--- src/rtl/morse_pkg.sv ---
// Morse digit decoder shared definitions.
// Code table is shared with the encoder side.
package morse_pkg;

  localparam int UNIT_CYCLES_DEF = 25_000_000;
  localparam int NUM_DIGITS      = 10;

  // Index = digit; first symbol sent sits in bit 4, 1 = dash.
  localparam logic [9:0][4:0] CODE_TABLE = {
    5'b11110,
    5'b11100,
    5'b11000,
    5'b10000,
    5'b00000,
    5'b00001,
    5'b00011,
    5'b00111,
    5'b01111,
    5'b11111
  };

  typedef enum logic [2:0] {
    IDLE     = 3'd0,
    MARK     = 3'd1,
    SPACE    = 3'd2,
    DECODE   = 3'd3,
    WAIT_LOW = 3'd4
  } state_t;

  typedef struct packed {
    logic       hit;
    logic [3:0] digit;
  } lookup_t;

  function automatic lookup_t code_lookup(
    input logic [4:0] code
  );
    lookup_t r;
    r = '0;
    for (int i = 0; i < NUM_DIGITS; i++) begin
      if (code == CODE_TABLE[i]) begin
        r.hit   = 1'b1;
        r.digit = 4'(i);
      end
    end
    return r;
  endfunction

endpackage

--- src/rtl/morse_code_decoder_sync.sv ---
// Two-flop synchronizer for the Morse line
// plus rising/falling edge detection.
module morse_sync (
  input  logic clk,
  input  logic rst,
  input  logic din,
  output logic level,
  output logic rise,
  output logic fall
);

  logic s1;
  logic s2;
  logic prev;

  // Metastability chain and one-cycle history for edges.
  always_ff @(posedge clk or negedge rst) begin
    if (!rst) begin
      s1   <= 1'b0;
      s2   <= 1'b0;
      prev <= 1'b0;
    end else begin
      s1   <= din;
      s2   <= s1;
      prev <= s2;
    end
  end

  assign level = s2;
  assign rise  = s2 & ~prev;
  assign fall  = ~s2 & prev;

endmodule

--- src/rtl/morse_code_decoder.sv ---
// Morse digit decoder: times marks/spaces on the
// synchronized line and decodes 5-symbol digits.
module morse_code_decoder
  import morse_pkg::*;
#(
  parameter int UNIT_CYCLES = UNIT_CYCLES_DEF
) (
  input  logic       clk,
  input  logic       rst,
  input  logic       morse_in,
  output logic [3:0] digit_out,
  output logic       valid,
  output logic       error,
  output logic       busy
);

  localparam int MARK_MAX = 4 * UNIT_CYCLES + 1;
  localparam int CNT_W    = $clog2(MARK_MAX + 1);

  localparam logic [CNT_W-1:0] HALF_U =
    CNT_W'(UNIT_CYCLES / 2);
  localparam logic [CNT_W-1:0] TWO_U =
    CNT_W'(2 * UNIT_CYCLES);
  localparam logic [CNT_W-1:0] FOUR_U =
    CNT_W'(4 * UNIT_CYCLES);
  localparam logic [CNT_W-1:0] MARK_SAT =
    CNT_W'(MARK_MAX);
  localparam logic [CNT_W-1:0] GAP_LAST =
    CNT_W'(3 * UNIT_CYCLES - 1);
  localparam logic [CNT_W-1:0] GAP_SAT =
    CNT_W'(3 * UNIT_CYCLES);
  localparam logic [CNT_W-1:0] ONE =
    CNT_W'(1);

  logic level;
  logic rise;
  logic fall;

  morse_sync u_sync (
    .clk   (clk),
    .rst   (rst),
    .din   (morse_in),
    .level (level),
    .rise  (rise),
    .fall  (fall)
  );

  state_t           state_q;
  state_t           state_d;
  logic [CNT_W-1:0] mark_q;
  logic [CNT_W-1:0] mark_d;
  logic [CNT_W-1:0] space_q;
  logic [CNT_W-1:0] space_d;
  logic [3:0]       sym_q;
  logic [3:0]       sym_d;
  logic [2:0]       nsym_q;
  logic [2:0]       nsym_d;
  logic [3:0]       digit_q;
  logic [3:0]       digit_d;
  logic             valid_q;
  logic             valid_d;
  logic             error_q;
  logic             error_d;

  logic             is_dash;
  logic             is_glitch;
  logic [4:0]       code;
  lookup_t          hit;

  assign is_dash   = mark_q >= TWO_U;
  assign is_glitch = mark_q < HALF_U;
  assign code      = {sym_q, is_dash};
  assign hit       = code_lookup(code);

  // State, counters, symbols and output registers.
  always_ff @(posedge clk or negedge rst) begin
    if (!rst) begin
      state_q <= IDLE;
      mark_q  <= '0;
      space_q <= '0;
      sym_q   <= '0;
      nsym_q  <= '0;
      digit_q <= '0;
      valid_q <= 1'b0;
      error_q <= 1'b0;
    end else begin
      state_q <= state_d;
      mark_q  <= mark_d;
      space_q <= space_d;
      sym_q   <= sym_d;
      nsym_q  <= nsym_d;
      digit_q <= digit_d;
      valid_q <= valid_d;
      error_q <= error_d;
    end
  end

  // Next state; the 5th symbol is decoded on its
  // falling edge so the pulse lands one cycle later.
  always_comb begin
    state_d = state_q;
    mark_d  = mark_q;
    space_d = space_q;
    sym_d   = sym_q;
    nsym_d  = nsym_q;
    digit_d = digit_q;
    valid_d = 1'b0;
    error_d = 1'b0;
    unique case (state_q)
      IDLE: begin
        if (rise) begin
          state_d = MARK;
          mark_d  = ONE;
        end
      end
      MARK: begin
        if (fall) begin
          space_d = '0;
          if (is_glitch) begin
            state_d = (nsym_q == 3'd0) ? IDLE : SPACE;
          end else if (nsym_q == 3'd4) begin
            state_d = DECODE;
            sym_d   = '0;
            nsym_d  = '0;
            if (hit.hit) begin
              digit_d = hit.digit;
              valid_d = 1'b1;
            end else begin
              error_d = 1'b1;
            end
          end else begin
            state_d = SPACE;
            sym_d   = code[3:0];
            nsym_d  = nsym_q + 3'd1;
          end
        end else if (mark_q >= FOUR_U) begin
          state_d = WAIT_LOW;
          mark_d  = MARK_SAT;
          sym_d   = '0;
          nsym_d  = '0;
          error_d = 1'b1;
        end else begin
          mark_d = mark_q + ONE;
        end
      end
      SPACE: begin
        if (rise) begin
          state_d = MARK;
          mark_d  = ONE;
        end else if (space_q >= GAP_LAST) begin
          state_d = IDLE;
          space_d = GAP_SAT;
          sym_d   = '0;
          nsym_d  = '0;
          error_d = 1'b1;
        end else begin
          space_d = space_q + ONE;
        end
      end
      DECODE: begin
        state_d = IDLE;
      end
      WAIT_LOW: begin
        if (!level) begin
          state_d = IDLE;
        end
      end
      default: begin
        state_d = IDLE;
      end
    endcase
  end

  assign digit_out = digit_q;
  assign valid     = valid_q;
  assign error     = error_q;
  assign busy      = state_q != IDLE;

endmodule

--- config.mk ---
export PLATFORM = asap7
export DESIGN_NAME = morse_code_decoder
export DESIGN_NICKNAME = d
export VERILOG_FILES = /design/src/rtl/morse_pkg.sv /design/src/rtl/morse_code_decoder_sync.sv /design/src/rtl/morse_code_decoder.sv
export SDC_FILE = /design/constraint.sdc
export NUM_CORES = 1
export LEC_CHECK = 0
export BUFFER_PORTS_ARGS = -buffer_cell BUFx2_ASAP7_75t_R
export CORE_AREA = 1.2 1.2 12 12.2
export CORNER = TC
export DETAILED_ROUTE_END_ITERATION = 8
export DIE_AREA = 0 0 13.2 13.4
export PLACE_DENSITY = 0.85
export SLEW_MARGIN = 20
export SYNTH_ARGS = -nofsm -noshare
export SYNTH_HDL_FRONTEND = slang
export SYNTH_SLANG_ARGS = --single-unit
--- constraint.sdc ---
# times in ps, capacitances in fF
create_clock -name clk -period 520 [get_ports clk]
set_input_delay 78 -clock clk [delete_from_list [all_inputs] [get_ports clk]]
set_output_delay 78 -clock clk [all_outputs]
set_load 2 [all_outputs]
==> flow_summary.ini, run 1 <==
[outcome]
outcome = completed

[yosys]
synth_ff_type = DFFASRHQNx1
post_synth.cell_area_avg_um2 = 0.139
synth-async-reset-ratio = 1.00
synth-seq-cells = 73
yosysUniqueCellTypes = 33
yosys_warnings = 1
seq_area_frac_synth = 0.414
synthCells = 482
synth_area_um2 = 66.8

[clock_tree]
post_cts_resized = 0
clock-sinks = 73
cts_tree = built
clk_pin_slew_ps = 25
cts_setup_buffers = 0
cts_inserted_buffers = 9
hold_buffers = 0
cts_max_level = 3
root_buffer = BUFx4
cts_buffer_depth = 2
clk_latency_ps = 64

[final_layout]
final_design_area_no_fill_um2 = 73.1
nNetsFinal = 555
final_layout_size_suffix_gt1_frac = 0.214
seq_area_um2 = 27.7
mostFrequentLayoutCells = 73 x DFFASRHQNx1, 73 x TIEHIx1, 45 x INVx1
multi_input_area_um2 = 35.3
n_antenna_cell = 0
area_growth_pct = 9.29
n_fill_cell = 583
final_cells = 637

[grt]
grt.overflow.total = 0
grt_usage = 0.0848
grt_max_degree = 47
grt_first_pass_wirelength_um = 2020
grt_pass1_vias = 4337

[setup_path]
regToRegEndpoint = nsym_q[1]$_DFFE_PN0P_
start_kind = flop
ff2ff_setup_slack_ps = 82
endpoint_kind = flop
crit_fanout = 17
crit_chain = NAND2x1, AOI211x1, INVx1, AO32x1, NOR2x1, AO32x1
rr_startpoint = state_q[2]$_DFFE_PN0P_
required_ps = 565
criticalPathCategory = flop to flop
r2r_cells = 6
crit_top_cell = AO32x1
crit_arrival_ps = 484
critPathSlowestCell = DFFASRHQNx1
critPathMaxStageDelay_ps = 97

[sta]
timing.final.crit_share = 0.843
fin_ws_ps = 81.5
slew_headroom = 0.351
min_period_ps = 438
setup-tns-final_ps = 0
worst_slew_pin_slew_ps = 208
fin_skew_ps = 4.87
rsz0062_at_grt = false
hold_viol_final = 0
drv_slew = 0
max_freq_mhz = 2280
setup_viol = 0

[hold_path]
whs_endpoint = u_sync.s1$_DFF_PN0_
worstHoldPathType = primary input to flop
hold_depth = 1
holdCritStartpoint = morse_in

[die]
io_pins = 10
die_area_um2 = 177
die_w_um = 13.2
die_h_um = 13.4
initial_utilization = 0.576
core_um2 = 116
num_rows = 40

[placed_design]
place.gp.congestion = 0.592
dp.final_hpwl_um = 872
dp_cells = 621
dp_slack_ps = 90.1
port_buffers = 9
post_dp_cell_area_um2 = 71.4

[routing]
wl_per_cell_um = 1.94
via_per_inst = 7.74
final_antenna_net_count = 0
drc_errors = 0
wl_um = 1240
dr.pass1.iters = 4
via_count = 4930
drtIter0Drc = 151

[pwr]
powerDensity_nw_per_um2 = 5560
ir_worst_vdd_mv = 2.71
cellLeakagePower_nw = 52.9

[job]
maxCapViolCount = 0
routing by layer:
layer	track usage	wire length (µm)	up-vias
M5	0.0166	16	0
M3	0.180	656	335
M2	0.196	434	2758
M1	-	-	1821
M7	0	0	-
M4	0.0181	128	16
M6	0	0	0
cell type report:
class                   count  share of cell area
flip-flops and latches     73               0.379
clock buffers              12              0.0184
inverters                  46              0.0277
tie cells                  73              0.0437
repair buffers             12              0.0126
multi-input cells         337               0.483
clock inverters             4             0.00439
well taps                  80              0.0319
through the flow:
| stage | hold slack, ps | power (mW) | util |
|---|---|---|---|
| 3_3_place_gp | 52.1 | 0.295 | 0.615 |
| 6_report | 12.1 | 0.406 | 0.630 |
| 3_5_place_dp | 51.5 | 0.299 | 0.615 |
| 4_1_cts | 11.8 | 0.405 | 0.630 |
| 2_1_floorplan | 46.6 | 0.284 | - |
| 5_1_grt | 8.59 | 0.421 | 0.630 |
worst max path at each step:
stage / startpoint / to / slack [ps] / cells past startpoint
after floorplan: space_q[2]$_DFFE_PN0P_ / space_q[25]$_DFFE_PN0P_ / 135 / 8
final: state_q[2]$_DFFE_PN0P_ / nsym_q[1]$_DFFE_PN0P_ / 82 / 6
after CTS: state_q[2]$_DFFE_PN0P_ / nsym_q[1]$_DFFE_PN0P_ / 86 / 6
after global routing: state_q[2]$_DFFE_PN0P_ / nsym_q[1]$_DFFE_PN0P_ / 69 / 6
after detailed placement: state_q[2]$_DFFE_PN0P_ / nsym_q[1]$_DFFE_PN0P_ / 90 / 6
after global placement: state_q[2]$_DFFE_PN0P_ / nsym_q[1]$_DFFE_PN0P_ / 101 / 6
power breakdown:
| group | switching [mW] | leakage (nW) | internal (mW) | total, mW |
|---|---|---|---|---|
| clock network | 0.0592 | 1.98 | 0.0493 | 0.108 |
| logic | 0.0898 | 40.3 | 0.0633 | 0.153 |
| registers | 0.0233 | 10.6 | 0.121 | 0.145 |
| total | 0.172 | 52.9 | 0.234 | 0.406 |
synthesized netlist by cell type (2+ instances only):
| cell | n | share of area |
|---|---|---|
| AO221x1 | 4 | 0.0087 |
| NOR2x1 | 18 | 0.024 |
| XOR2x2 | 9 | 0.022 |
| AO22x1 | 12 | 0.024 |
| BUFx3 | 2 | 0.0026 |
| OR2x2 | 15 | 0.020 |
| OR3x1 | 41 | 0.054 |
| AOI211x1 | 4 | 0.010 |
| AND4x1 | 5 | 0.0076 |
| INVx1 | 45 | 0.029 |
| AO21x1 | 31 | 0.041 |
| BUFx2 | 23 | 0.025 |
| NOR3x1 | 3 | 0.0072 |
| OR4x1 | 28 | 0.043 |
| OA211x2 | 11 | 0.019 |
| DFFASRHQNx1 | 73 | 0.41 |
| AND2x2 | 17 | 0.022 |
| OR5x1 | 9 | 0.016 |
| OAI21x1 | 30 | 0.052 |
| AO211x2 | 2 | 0.0070 |
| NAND2x1 | 21 | 0.027 |
| AND3x1 | 19 | 0.025 |
| OA21x2 | 32 | 0.049 |
| AND5x1 | 8 | 0.014 |
| OAI22x1 | 3 | 0.0065 |
| AOI21x1 | 7 | 0.012 |
| AO32x1 | 4 | 0.0070 |
critical path, delay by kind of cell (launching register included):
family / cells / cell delay [ps]
AOI/OAI and AO/OA: 3 / 186
DFF: 1 / 97
and+or+nand+nor: 2 / 72
buffers and inverters: 1 / 62
cell families (layout without fill, tap and decap cells):
kind of cell    Yosys count  in the layout  synth area share
compound gates          143            143             0.245
xor+xnor                 10             10            0.0240
buf+inv                  71             74            0.0580
flops                    73             73             0.414
other cells               1             73          0.000654
simple gates            184            184             0.259
state kept, by name, summed over array words and instances (netlist names):
signal / cells
mark_q: 27
digit_out: 4
u_sync.s1: 1
nsym_q: 3
u_sync.prev: 1
u_sync.level: 1
sym_q: 4
valid: 1
error: 1
space_q: 27
state_q: 3
Note: power is estimated with default switching activity, not from simulation.
==> run 2, diff against run 1 <==
--- a/config.mk
+++ b/config.mk
@@ -6,10 +6,10 @@
 export NUM_CORES = 1
 export LEC_CHECK = 0
 export BUFFER_PORTS_ARGS = -buffer_cell BUFx2_ASAP7_75t_R
-export CORE_AREA = 1.2 1.2 12 12.2
+export CORE_AREA = 1.2 1.2 12.2 12.4
 export CORNER = TC
 export DETAILED_ROUTE_END_ITERATION = 8
-export DIE_AREA = 0 0 13.2 13.4
+export DIE_AREA = 0 0 13.4 13.6
 export PLACE_DENSITY = 0.85
 export SLEW_MARGIN = 20
 export SYNTH_ARGS = -nofsm -noshare
==> constraint.sdc (replaced) <==
# times in ps, capacitances in fF
create_clock -name clk -period 370 [get_ports clk]
set_input_delay 55.5 -clock clk [delete_from_list [all_inputs] [get_ports clk]]
set_output_delay 55.5 -clock clk [all_outputs]
set_load 2 [all_outputs]
==> flow_summary.ini, run 2 (synthesis results as in run 1) <==
[pwr]
power_switching_mw = 0.242
powerDensity_nw_per_um2 = 7960
swShare = 0.401
power_frac_seq = 0.317
p_int_mw = 0.361
p_total_mw = 0.603
clkPwrFrac = 0.277
ir_worst_vdd_mv = 3.41
cellLeakagePower_nw = 58.4
combPwrFrac = 0.406

[grt]
grt.overflow.total = 0
grt_first_pass_wirelength_um = 2120
grt_max_degree = 38
m4_usage = 0.0172
grtUsagem3 = 0.188
grt_pass1_vias = 4595
top_usage_layer = M2
grt_usage = 0.0883
grt_use_m2 = 0.199

[routing]
via_per_inst = 7.57
wl_um = 1270
wl_per_cell_um = 1.92
final_antenna_net_count = 0
drc_errors = 0
dr.pass1.iters = 4
drtIter0Drc = 158
via_count = 5029

[die]
die_area_um2 = 182
die_w_um = 13.4
initial_utilization = 0.567
core_um2 = 118
die_h_um = 13.6
num_rows = 40
io_pins = 10

[hold_path]
worstHoldPathType = primary input to flop
hold_depth = 2

[job]
maxCapViolCount = 0

[setup_path]
r2r_cells = 6
crit_arrival_ps = 406
criticalPathCategory = flop to flop
start_kind = flop
crit_fanout = 9
endpoint_kind = flop
required_ps = 416

[placed_design]
dp_slack_ps = 15.2
dp_cells = 648
dp.final_hpwl_um = 933
port_buffers = 9
place.gp.congestion = 0.541

[sta]
worst_slew_pin_slew_ps = 179
min_period_ps = 360
fin_ws_ps = 9.73
max_freq_mhz = 2780
rsz0062_at_grt = false
fin_skew_ps = 4.83
drv_slew = 0
slew_headroom = 0.441
hold_viol_final = 0
timing.final.crit_share = 0.974
setup_viol = 0

[clock_tree]
clock-sinks = 73
root_buffer = BUFx4
cts_inserted_buffers = 9
cts_max_level = 3
post_cts_resized = 0
cts_setup_buffers = 0
cts_buffer_depth = 2
cts_tree = built
clk_latency_ps = 64
clk_pin_slew_ps = 22

[final_layout]
nNetsFinal = 583
n_antenna_cell = 0
final_cells = 664
mostFrequentLayoutCells = 73 x DFFASRHQNx1, 73 x TIEHIx1, 45 x INVx1
area_growth_pct = 13.3
fin_util = 0.643
reg_top3 = mark_q: 27 flops, space_q: 27 flops
final_layout_size_suffix_gt1_frac = 0.250

[outcome]
outcome = completed
-- run 2: worst paths after layout --
check,start,endpoint,slack (ps)
max,mark_q[20]$_DFFE_PN0P_,nsym_q[1]$_DFFE_PN0P_,10
max in group asynchronous,rst,space_q[4]$_DFFE_PN0P_,247
min in group asynchronous,rst,sym_q[3]$_DFFE_PN0P_,17
min reg2reg,u_sync.s1$_DFF_PN0_,u_sync.level$_DFF_PN0_,48
min,morse_in,u_sync.s1$_DFF_PN0_,8
max reg2reg,mark_q[20]$_DFFE_PN0P_,nsym_q[1]$_DFFE_PN0P_,10
-- run 2: what timing repair did --
action / CTS / global route
endpoints found under the setup margin: 0 / 0
hold buffers: 1 / 0
endpoints found under the hold margin: 1 / 0
-- run 2: power by group through the flow --
stage	Combinational, mW	Sequential (mW)	Clock (mW)
2_1_floorplan	0.204	0.196	0
3_3_place_gp	0.236	0.195	0
3_5_place_dp	0.242	0.196	0
4_1_cts	0.243	0.191	0.168
5_1_grt	0.256	0.193	0.176
6_report	0.245	0.191	0.167
-- run 2: layout make-up --
class                      instances  area (µm²)
fill                             581        42.1
multi-input combinational        337        35.3
sequential                        73        27.7
timing repair buffer              40        3.41
tie                               73        3.19
tap                               80        2.33
inverter                          46        2.03
clock buffer                      14        1.75
clock inverter                     1      0.0729
-- run 2: worst max-delay path, stage by stage (launching register included) --
cell	delay [ps]
DFFASRHQNx1	82
OR5x1	56
OR3x1	30
OA211x2	38
AO32x1	55
NOR2x1	44
AO32x1	36
-- run 2: metal layers --
metal  vias up  routed length [µm]
M1        1876                   -
M2        2838                 447
M3         296                 693
M4          19                 112
M5           0                  20
M6           0                   0
M7           -                   0
-- run 2: stage by stage --
step           instance area (µm²)  TNS, ps  hold slack (ps)
6_report                      75.7        0             7.69
5_1_grt                       75.7        0             3.76
4_1_cts                       75.7        0             6.48
3_5_place_dp                  73.8        0             48.7
3_3_place_gp                  73.8        0             47.1
2_1_floorplan                 70.0    -12.7             34.3
